===== config.mk =====
export PLATFORM = ihp-sg13g2
export DESIGN_NAME = song_recorder
export DESIGN_NICKNAME = d
export VERILOG_FILES = /design/src/rtl/song_recorder.sv
export SDC_FILE = /design/constraint.sdc
export NUM_CORES = 1
export LEC_CHECK = 0
export BUFFER_PORTS_ARGS = -buffer_cell sg13g2_buf_2
export CORE_MARGIN = 25
export CORE_UTILIZATION = 42
export CTS_BUF_LIST = sg13g2_buf_8
export DETAILED_ROUTE_END_ITERATION = 10
export PLACE_DENSITY_LB_ADDON = 0.08
export SYNTH_ARGS = -nofsm -noshare
export SYNTH_HDL_FRONTEND = slang
export SYNTH_SLANG_ARGS = --single-unit

===== constraint.sdc =====
create_clock -name clk -period 1.5 [get_ports clk]
set_input_delay 0.075 -clock clk [delete_from_list [all_inputs] [get_ports clk]]
set_output_delay 0.075 -clock clk [all_outputs]
set_load 0.05 [all_outputs]

===== src/rtl/song_recorder.sv =====
// song_recorder: captures player key hits (octave, note, length) as 8-bit song
// entries in an internal track RAM. The committed take can be replayed through
// a registered read port, just like a built-in song.
//
// Ports
//   clk, rst        system clock, synchronous active-high reset
//   en              record mode enable; low aborts an uncommitted take
//   start           pulse: begin (or restart) a take
//   stop            pulse: commit the take
//   undo            pulse: drop the last entry
//   hit             pulse: capture current keys as one entry
//   oct_up/oct_down pulses: saturating octave change
//   note_key        one-hot note key (all zero = rest)
//   length_key      length select, highest set bit wins
//   rd_addr         playback read address
//   rd_data         {octave, note, length}, one cycle after rd_addr
//   track_len       committed entry count (0..DEPTH)
//   track_valid     a non-empty take has been committed
//   recording       high while in REC
//   wr_ack          pulse: entry written
//   rej             pulse: hit rejected
//   full            take has DEPTH entries while in REC
//   octave          current octave
module song_recorder #(
    parameter  int unsigned NOTE_KEYS   = 7,
    parameter  int unsigned LEN_KEYS    = 4,
    parameter  int unsigned OCT_MAX     = 2,
    parameter  int unsigned OCT_DEFAULT = 1,
    parameter  int unsigned DEPTH       = 64,
    localparam int unsigned ADDR_W      = $clog2(DEPTH),
    localparam int unsigned PTR_W       = ADDR_W + 1
) (
    input  logic                 clk,
    input  logic                 rst,
    input  logic                 en,
    input  logic                 start,
    input  logic                 stop,
    input  logic                 undo,
    input  logic                 hit,
    input  logic                 oct_up,
    input  logic                 oct_down,
    input  logic [NOTE_KEYS-1:0] note_key,
    input  logic [LEN_KEYS-1:0]  length_key,
    input  logic [ADDR_W-1:0]    rd_addr,
    output logic [7:0]           rd_data,
    output logic [PTR_W-1:0]     track_len,
    output logic                 track_valid,
    output logic                 recording,
    output logic                 wr_ack,
    output logic                 rej,
    output logic                 full,
    output logic [1:0]           octave
);

    typedef enum logic [1:0] {
        IDLE   = 2'd0,
        REC    = 2'd1,
        COMMIT = 2'd2
    } state_t;

    state_t           state, state_nx;
    logic [PTR_W-1:0] wr_ptr, wr_ptr_nx;
    logic [PTR_W-1:0] track_len_nx;
    logic             track_valid_nx;
    logic [1:0]       octave_nx;
    logic             we, wr_ack_nx, rej_nx;

    logic [7:0]       ram [DEPTH];

    logic [3:0]       note_cnt;
    logic [2:0]       note_code, len_code;
    logic             entry_ok;
    logic [7:0]       entry;

    // Key encode: note index+1 of the single set bit, length index+1 of the highest set bit.
    always_comb begin
        note_cnt  = '0;
        note_code = '0;
        len_code  = '0;
        for (int i = 0; i < int'(NOTE_KEYS); i++) begin
            if (note_key[i]) begin
                note_cnt  = note_cnt + 4'd1;
                note_code = 3'(i + 1);
            end
        end
        for (int i = 0; i < int'(LEN_KEYS); i++) begin
            if (length_key[i]) len_code = 3'(i + 1);
        end
        entry_ok = (note_cnt <= 4'd1) && (len_code != 3'd0);
        entry    = {octave, note_code, len_code};
    end

    // Next-state, pointer, commit and pulse logic.
    always_comb begin
        state_nx       = state;
        wr_ptr_nx      = wr_ptr;
        track_len_nx   = track_len;
        track_valid_nx = track_valid;
        octave_nx      = octave;
        we             = 1'b0;
        wr_ack_nx      = 1'b0;
        rej_nx         = 1'b0;

        if (!en) begin
            // Abort: the take in progress is never committed.
            state_nx = IDLE;
        end else begin
            if (oct_up && !oct_down && (octave < 2'(OCT_MAX))) begin
                octave_nx = octave + 2'd1;
            end else if (oct_down && !oct_up && (octave != 2'd0)) begin
                octave_nx = octave - 2'd1;
            end

            unique case (state)
                IDLE, REC: begin
                    if (start) begin
                        state_nx       = REC;
                        wr_ptr_nx      = '0;
                        track_len_nx   = '0;
                        track_valid_nx = 1'b0;
                        octave_nx      = 2'(OCT_DEFAULT);
                    end else if (state == REC) begin
                        // Undo takes priority over a coincident hit.
                        if (undo) begin
                            rej_nx = hit;
                            if (wr_ptr != '0) wr_ptr_nx = wr_ptr - PTR_W'(1);
                        end else if (hit) begin
                            if (!entry_ok || (wr_ptr == PTR_W'(DEPTH))) begin
                                rej_nx = 1'b1;
                            end else begin
                                we        = 1'b1;
                                wr_ack_nx = 1'b1;
                                wr_ptr_nx = wr_ptr + PTR_W'(1);
                            end
                        end
                        // COMMIT samples wr_ptr after this cycle's hit/undo.
                        if (stop) state_nx = COMMIT;
                    end
                end
                COMMIT: begin
                    track_len_nx   = wr_ptr;
                    track_valid_nx = (wr_ptr != '0);
                    state_nx       = IDLE;
                end
                default: state_nx = IDLE;
            endcase
        end
    end

    // State and output registers; recording/full are registered from next-state values.
    always_ff @(posedge clk) begin
        if (rst) begin
            state       <= IDLE;
            wr_ptr      <= '0;
            track_len   <= '0;
            track_valid <= 1'b0;
            octave      <= 2'(OCT_DEFAULT);
            wr_ack      <= 1'b0;
            rej         <= 1'b0;
            recording   <= 1'b0;
            full        <= 1'b0;
        end else begin
            state       <= state_nx;
            wr_ptr      <= wr_ptr_nx;
            track_len   <= track_len_nx;
            track_valid <= track_valid_nx;
            octave      <= octave_nx;
            wr_ack      <= wr_ack_nx;
            rej         <= rej_nx;
            recording   <= (state_nx == REC);
            full        <= (state_nx == REC) && (wr_ptr_nx == PTR_W'(DEPTH));
        end
    end

    // Track RAM write port; contents survive reset.
    always_ff @(posedge clk) begin
        if (we && !rst) ram[wr_ptr[ADDR_W-1:0]] <= entry;
    end

    // Registered read port; a same-address write returns the old entry.
    always_ff @(posedge clk) begin
        if (rst) rd_data <= '0;
        else     rd_data <= ram[rd_addr];
    end

endmodule


Yosys cells after proc, flatten, opt, wreduce, memory -nomap -nowiden --
Memories as Yosys holds them, arrays and structs flattened. A register that Yosys moved wholly into a read port is not among the register bits. Index checks and enable logic that the tools add are counted.
Storage, ports and cells: register bits after elaboration 23, bits in writable memories 512, input port bits 26, memories 1
Memory list:
- ram | depth 64, bits a word 8, read ports 1, clocked after Yosys merged registers in 1, wr ports 1, RTL line 68 | logic [7:0] ram [DEPTH];
Operators by class: $add $sub $neg 10, order comparisons 2, equal/unequal tests 6, muxes and demuxes 51, bitwise gates (word level) 3, reductions and logical operators 20
Operators by type and width (number):
- two-way mux 7 bit | 9
- two-way mux 3 bit | 9
- adder 4 x 1 -> 4 bit, second input constant | 6
- two-way mux 4 bit | 6
- two-way mux 2 bit | 9
- two-way mux 1 bit | 16
- equality test 7 bit, second input constant | 2
- one-hot mux 7 bit (2 select lines) | 1
- adder 7 x 1 -> 7 bit, second input constant | 1
- logical AND 1 bit | 7
- nonzero test 7 bit | 1
- subtractor 7 x 1 -> 7 bit, second input constant | 1
- OR reduction 5 bit | 1
- equality test 2 x 1 -> 1 bit, second input constant | 2
- <= comparator 4 x 1 -> 1 bit, second input constant | 1
- logical NOT 1 bit | 4
- nonzero test 2 bit | 2
- inverter 1 bit | 3
- AND reduction 3 bit | 1
- nonzero test 3 bit | 1
- adder 2 x 1 -> 2 bit, second input constant | 1
- equality test 2 bit, second input constant | 1
- logical NOT 2 bit | 1
- < comparator 2 bit, second input constant | 1
- 5 further kinds | 5

Logic depth before layout (Yosys ltp) --
Gate-level depths: netlist of run 1.
depth after elaboration 27, gate-level depth with buffers 14

Worst setup path after synthesis of run 1 --
No wires, ideal clock.
path kind register to register, from register state[0], to memory ram[1][2], library setup time 0.118 ns, arrival time 1.558 ns, data required time 1.382 ns, path slack -0.176 ns, cell stages (with the launch flop) 11, buffers on the path 4, clock period less this slack 1.676 ns, cells stage by stage dfrbpq_1 > buf_2 > inv_1 > nor4_2 > nand2_2 > nor4_2 > buf_8 > nand3_1 > buf_4 > buf_16 > mux2_1
Between the ends: cells in the longest elaborated chain, start to end 8, elaborated cells on any way between the ends 10, those cells by class eq/ne (1); mux (6); reduce/logical (3)
Ends and longest elaborated chain:
- start: declaration | RTL line 61 | state_t state, state_nx;
- start signal: assignment | RTL line 163 | state <= state_nx;
- equality test 2 x 1 -> 1 bit | RTL line 114, 122
- two-way mux 1 bit | RTL line 122 | end else if (state == REC) begin
- two-way mux 1 bit | RTL line 116 | if (start) begin
- two-way mux 1 bit (*) (2 in series)
- logical AND 1 bit (*) | RTL line 177 | if (we && !rst) ram[wr_ptr[ADDR_W-1:0]] <= entry;
- two-way mux 1 bit (*) | RTL line 177
- two-way mux 1 bit (not written as such) (*) | RTL line 177
- end: declaration | RTL line 68
Mark *: on every way between the ends. The rest lies on a longest branch, timed or not.

Worst setup path in the final report of run 1 --
from register wr_ptr[4], to memory ram[54][5]
Between the ends: cells in the longest elaborated chain, start to end 12
Ends and longest elaborated chain:
- start: declaration | RTL line 62 | logic [PTR_W-1:0] wr_ptr, wr_ptr_nx;
- start signal: assignment | RTL line 164 | wr_ptr <= wr_ptr_nx;
- equality test 7 bit | RTL line 128 | if (!entry_ok || (wr_ptr == PTR_W'(DEPTH))) begin
- logical OR 1 bit | RTL line 128
- two-way mux 1 bit | RTL line 128
- two-way mux 1 bit | RTL line 127 | end else if (hit) begin
- two-way mux 1 bit | RTL line 124 | if (undo) begin
- two-way mux 1 bit | RTL line 122
- two-way mux 1 bit | RTL line 116
- two-way mux 1 bit (2 in series)
- logical AND 1 bit | RTL line 177
- two-way mux 1 bit | RTL line 177
- two-way mux 1 bit (not written as such) | RTL line 177
Several ways; a longest one is shown, not always the timed one.

==> impl_metrics.ini, run 1 <==
[status]
status = finished with violations
failed_checks = max-fanout violations, negative setup slack

[synth]
synth_area_mm2 = 0.0479
ys_types = 36
synth_comb_area_leader = multiplexers
ys_top_cells_by_area = dfrbpq_1 (55%), mux4_1 (13%), mux2_1 (8.1%)
synth_flop_cell = dfrbpq_1
yosysTopAreaCell = dfrbpq_1
netlist_instances = 2102
synth_compound_area_frac = 0.0694
yosys-top-cells-count = dfrbpq_1 (542), nand2_1 (299), o21ai_1 (294)
yosys.area_share.xor_xnor = 0.000606
synth.avg_cell_area_um2 = 22.8
synthSimpleGateAreaFrac = 0.0898
ys_ff_latch = 542
ys_seq_area_frac = 0.554
synth_top_area_share = 0.554
ys_warn_count = 1
synth.most_common_cell = dfrbpq_1
synthMuxAreaShare = 0.212

[clock_tree]
h-tree-depth = 4
clock_latency_ns = 0.40
clkSinkCount = 542
clockBufferDepth = 3
cts_buffers = 85
clkSlewWorstSetupHoldPaths_ns = 0.03
tritoncts = built
root_buffer = buf_8

[finish]
register_area_mm2 = 0.0266
syn_to_final_growth_pct = 23.5
antenna_cells = 0
multiInputGateArea_mm2 = 0.0183
layout-drive-gt1-share = 0.193
num-nets-final = 3040
postLayoutCellArea_mm2 = 0.0592
fill_cells = 5973

[timing]
min_period_ns = 1.63
grt_setup_unrepaired = true
hold_violations = 0
tightest_slew_ns = 0.383
timing.final.ws_setup_ns = -0.129
finalCritPeriodShare = 1.09
drv_fanout = 1
timing.slew.headroom = 0.847
setup_viol = 357
skew_ns = 0.0170
slew_violations = 0
clock.fmax_ghz = 0.614
holdWs_ns = 0.0877

[pwr]
power_frac_comb = 0.047
ir_drop_mv = 13.0
p_seq_frac = 0.664
power.share.clock = 0.289
p_switching_mw = 4.46
p_leak_nw = 3700
p_per_area_mw_per_mm2 = 498
p_int_mw = 25.0
sw_frac_of_total = 0.151
power.total_mw = 29.5

[worst_setup_path]
crit_path_start_kind = register
max_stage_delay_ns = 0.23
worstPathMaxFanout = 8
endpoint_kind = register
required_ns = 1.76
crit_chain = or3_1 -> nor3_2 -> or4_1 -> nor4_2 -> buf_8 -> buf_16 -> nand3_1 -> buf_8 -> buf_16 -> o21ai_1
critical_path_class = reg2reg
worst_ep_arrival_time_ns = 1.89
cpMaxStageDelayCell = or4_1

[global_routing]
grt.busiest_layer = Metal2
grt_pass1_wl_um = 145000
grt_max_degree = 17
grtUsagemetal2 = 0.198
metal4_usage = 0.00104
grt_pass1_vias = 18900
grt-ovfl-total = 0
grtUsageTotal = 0.0852
metal3_usage = 0.146
antenna_found_initial = 1

[hold_path]
hold_class = in2reg

[placement]
place.gp.congestion = 0.515
io_buffers = 47
dp_hpwl_um = 75900
dpl_cell_area_mm2 = 0.0549

[drt]
vias_per_cell = 5.89
num_vias = 17800
ant_nets = 0
drc_errors = 0
first_iter_violations = 876
drt_first_pass_iters = 5
routed_wl_um = 98400
wl_metal4_um = 2030
metal3_length_um = 45700
avgRoutedWirePerCell_um = 32.5
metal2_length_um = 50600

[flow_run]
maxCapViolations = 0

[floorplanning]
core_area_mm2 = 0.112
die_height_um = 388
die_area_mm2 = 0.150
rows = 88
io-pin-count = 48
die_x_um = 388
initial_utilization = 0.428
tap_cells = 0
final cells by class:
type	instances	area share
Clock buffer	97	0.0386
Clock inverter	1	0.000123
Inverter	14	0.00129
Multi-Input combinational cell	1268	0.309
Sequential cell	542	0.449
Tie cell	542	0.0664
Timing Repair Buffer	561	0.136
metrics by stage:
stage / instances / worst slack, ns / TNS [ns] / utilization
after floorplan: 2643 / -0.0984 / -14.95 / -
after global placement: 2865 / -0.157 / -20.15 / 0.490
after detailed placement: 2865 / -0.176 / -23.94 / 0.490
after CTS: 3000 / -0.136 / -17.02 / 0.517
after global routing: 3025 / -0.241 / -67.96 / 0.528
final: 3025 / -0.129 / -14.71 / 0.528
placed cells by master, fill, tap and decap left out, drive strengths merged, types with 12 or more instances in the layout:
cell | synthesis | final
and2 | 12 | 12
inv | 14 | 15
nand2 | 300 | 300
dfrbpq | 542 | 542
o21ai | 294 | 294
nor2 | 65 | 65
a22oi | 13 | 13
nor2b | 17 | 17
nor4 | 12 | 12
nor3 | 24 | 24
buf | 277 | 648
nand2b | 12 | 12
a21oi | 45 | 45
mux2 | 213 | 213
tiehi | 1 | 542
mux4 | 165 | 165
nand3 | 64 | 64
power by group through the flow:
| stage | sequential, mW | clock [mW] | combinational, mW |
|---|---|---|---|
| after global placement | 19.8 | 0 | 1.34 |
| after detailed placement | 19.8 | 0 | 1.34 |
| after CTS | 19.6 | 8.65 | 1.37 |
| after global routing | 19.5 | 9.18 | 1.49 |
| after floorplan | 19.8 | 0 | 0.935 |
| final | 19.6 | 8.52 | 1.39 |
path summary, 6_finish.rpt:
kind | startpoint | to | slack, ns | cells after the start
hold reg to reg | ram[3][5] | ram[3][5] | 0.28 | 2
hold / removal | start | state[0] | 0.09 | 4
setup / recovery | wr_ptr[4] | ram[54][5] | -0.13 | 10
setup reg to reg | wr_ptr[4] | ram[54][5] | -0.13 | 10
critical path, delay by kind of cell (launching register included):
kind / cells / cell delay, ns
flops: 1 / 0.20
simple gates: 5 / 0.73
compound gates: 1 / 0.08
buf+inv: 4 / 0.48
cells by family after synthesis:
| kind of cell | Yosys count |
|---|---|
| buffers and inverters | 291 |
| multiplexers | 378 |
| flip-flops | 542 |
| other | 1 |
| AO/OA/AOI/OAI | 360 |
| XOR/XNOR | 2 |
| AND/OR/NAND/NOR | 528 |
flip-flops by register name (all words and copies together), names as in the netlist:
name         flops
state            2
ram            512
full             1
track_len        7
octave           2
rd_data          8
wr_ack           1
rej              1
wr_ptr           7
track_valid      1
per-layer routing:
| layer | vias up | share of wire |
|---|---|---|
| Metal1 | 9347 | - |
| Metal2 | 8159 | 0.51 |
| Metal3 | 295 | 0.46 |
| Metal4 | 10 | 0.021 |
| Metal5 | - | 0.00023 |
repair_timing:
item	4_1_cts	5_1_grt
setup endpoints to repair	403	517
gates cloned	0	0
pin swaps	17	16
setup buffers	31	30
resized for setup	61	126
hold endpoints to repair	8	1
hold buffers	9	1
No activity file was read; power rests on OpenSTA's default activity.
==> run 2, diff against run 1 <==
==> constraint.sdc (replaced) <==
create_clock -name clk -period 1.5 [get_ports clk]
set_input_delay 0 -clock clk [delete_from_list [all_inputs] [get_ports clk]]
set_output_delay 0 -clock clk [all_outputs]
set_load 0.05 [all_outputs]
==> impl_metrics.ini, run 2 (synthesis results as in run 1) <==
[pwr]
ir_drop_mv = 13.7
power.share.clock = 0.289
p_int_mw = 25.0
power_frac_comb = 0.048
sw_frac_of_total = 0.152
p_per_area_mw_per_mm2 = 491
p_seq_frac = 0.663
p_leak_nw = 3670
p_switching_mw = 4.47

[global_routing]
grtUsageTotal = 0.0857
grt_pass1_wl_um = 146000
grt_max_degree = 17
antenna_found_initial = 1
grt-ovfl-total = 0
grt_pass1_vias = 19000

[clock_tree]
clockBufferDepth = 3
tritoncts = built
clock_latency_ns = 0.39
cts_buffers = 85
root_buffer = buf_8
h-tree-depth = 4
clkSlewWorstSetupHoldPaths_ns = 0.03
clkSinkCount = 542

[timing]
holdWs_ns = 0.0368
hold_violations = 0
setup_viol = 470
grt_setup_unrepaired = true
drv_fanout = 1
slew_violations = 0
skew_ns = 0.0181
tightest_slew_ns = 0.400
finalCritPeriodShare = 1.11
timing.final.ws_setup_ns = -0.170
timing.slew.headroom = 0.840
min_period_ns = 1.67
clock.fmax_ghz = 0.599
fin_setup_tns_ns = -42.72

[worst_setup_path]
worstSetupStartpoint = wr_ptr[1]
r2r-start = wr_ptr[1]
worst_ep_arrival_time_ns = 1.93
required_ns = 1.76
endpoint_kind = register
critical_path_class = reg2reg
worstPathMaxFanout = 8
crit_path_start_kind = register

[floorplanning]
initial_utilization = 0.428
rows = 88
tap_cells = 0
die_x_um = 388
die_area_mm2 = 0.150
core_area_mm2 = 0.112
io-pin-count = 48
die_height_um = 388

[finish]
largest_reg_flops = 512
layoutNonFillerInstCount = 3069
final_common_cell = tiehi
num-nets-final = 3083
syn_to_final_growth_pct = 25.1
final_cell_mix = tiehi (542), dfrbpq_1 (539), o21ai_1 (294)
antenna_cells = 0
layout-drive-gt1-share = 0.198

[status]
status = finished with violations
failed_checks = max-fanout violations, negative setup slack

[drt]
ant_nets = 0
wl_metal4_um = 1350
metal3_length_um = 45400
avgRoutedWirePerCell_um = 32.1
num_vias = 17900
vias_per_cell = 5.82
first_iter_violations = 840
metal2_length_um = 51700
drt_first_pass_iters = 5
routed_wl_um = 98400
drc_errors = 0

[placement]
io_buffers = 47
place_inst = 2892
dp_slack_ns = -0.359
dp_hpwl_um = 75800
place.gp.congestion = 0.496

[flow_run]
maxCapViolations = 0

[hold_path]
hold_class = in2reg
hold_start = note_key[6]
-- run 2: worst paths after layout --
kind	endpoint	slack, ns	cells past startpoint
setup / recovery	ram[39][7]	-0.17	11
hold / removal	ram[21][3]	0.04	5
setup reg to reg	ram[39][7]	-0.17	11
hold reg to reg	ram[31][4]	0.28	2
-- run 2: through the flow --
step / total power [mW] / instance area (um2) / util
global placement: 21.1 / 55200 / 0.492
global route: 30.2 / 60000 / 0.535
CTS: 29.6 / 58600 / 0.523
detailed placement: 21.1 / 55200 / 0.492
floorplan: 20.7 / 52400 / -
finish: 29.5 / 60000 / 0.535
-- run 2: routing by layer --
| layer | global-route usage | up-vias | part of all wire |
|---|---|---|---|
| Metal5 | 0 | - | 0.000091 |
| Metal4 | 0.000561 | 2 | 0.014 |
| Metal3 | 0.144 | 203 | 0.46 |
| Metal2 | 0.204 | 8209 | 0.53 |
| Metal1 | - | 9453 | - |
-- run 2: cell type report --
cell class / instances / area, um2
Clock buffer: 97 / 2290
Timing Repair Buffer: 604 / 8800
Multi-Input combinational cell: 1268 / 18300
Sequential cell: 542 / 26600
Inverter: 14 / 78.0
Fill cell: 5928 / 52100
Tie cell: 542 / 3930
Clock inverter: 2 / 10.9
-- run 2: power by group through the flow --
| stage | Sequential (mW) | Combinational [mW] | Clock [mW] |
|---|---|---|---|
| final | 19.6 | 1.40 | 8.52 |
| after global routing | 19.5 | 1.51 | 9.19 |
| after CTS | 19.5 | 1.39 | 8.66 |
| after detailed placement | 19.8 | 1.36 | 0 |
| after global placement | 19.8 | 1.36 | 0 |
| after floorplan | 19.8 | 0.935 | 0 |
-- run 2: what timing repair did --
action                                 4_1_cts  5_1_grt
endpoints found under the hold margin       17        0
setup buffers                               30       36
pin swaps                                   11       20
gates resized for setup                     82      140
setup endpoints to repair                  512      521
hold buffers                                17        0
gates cloned                                 0        0
-- run 2: worst max-delay path: stages, from the launching register on --
cell	delay, ns
dfrbpq_2	0.19
or3_1	0.11
nor3_2	0.07
or4_1	0.20
buf_2	0.11
nor4_2	0.16
buf_8	0.16
buf_16	0.09
nand3_1	0.11
buf_8	0.12
buf_8	0.08
mux2_1	0.13
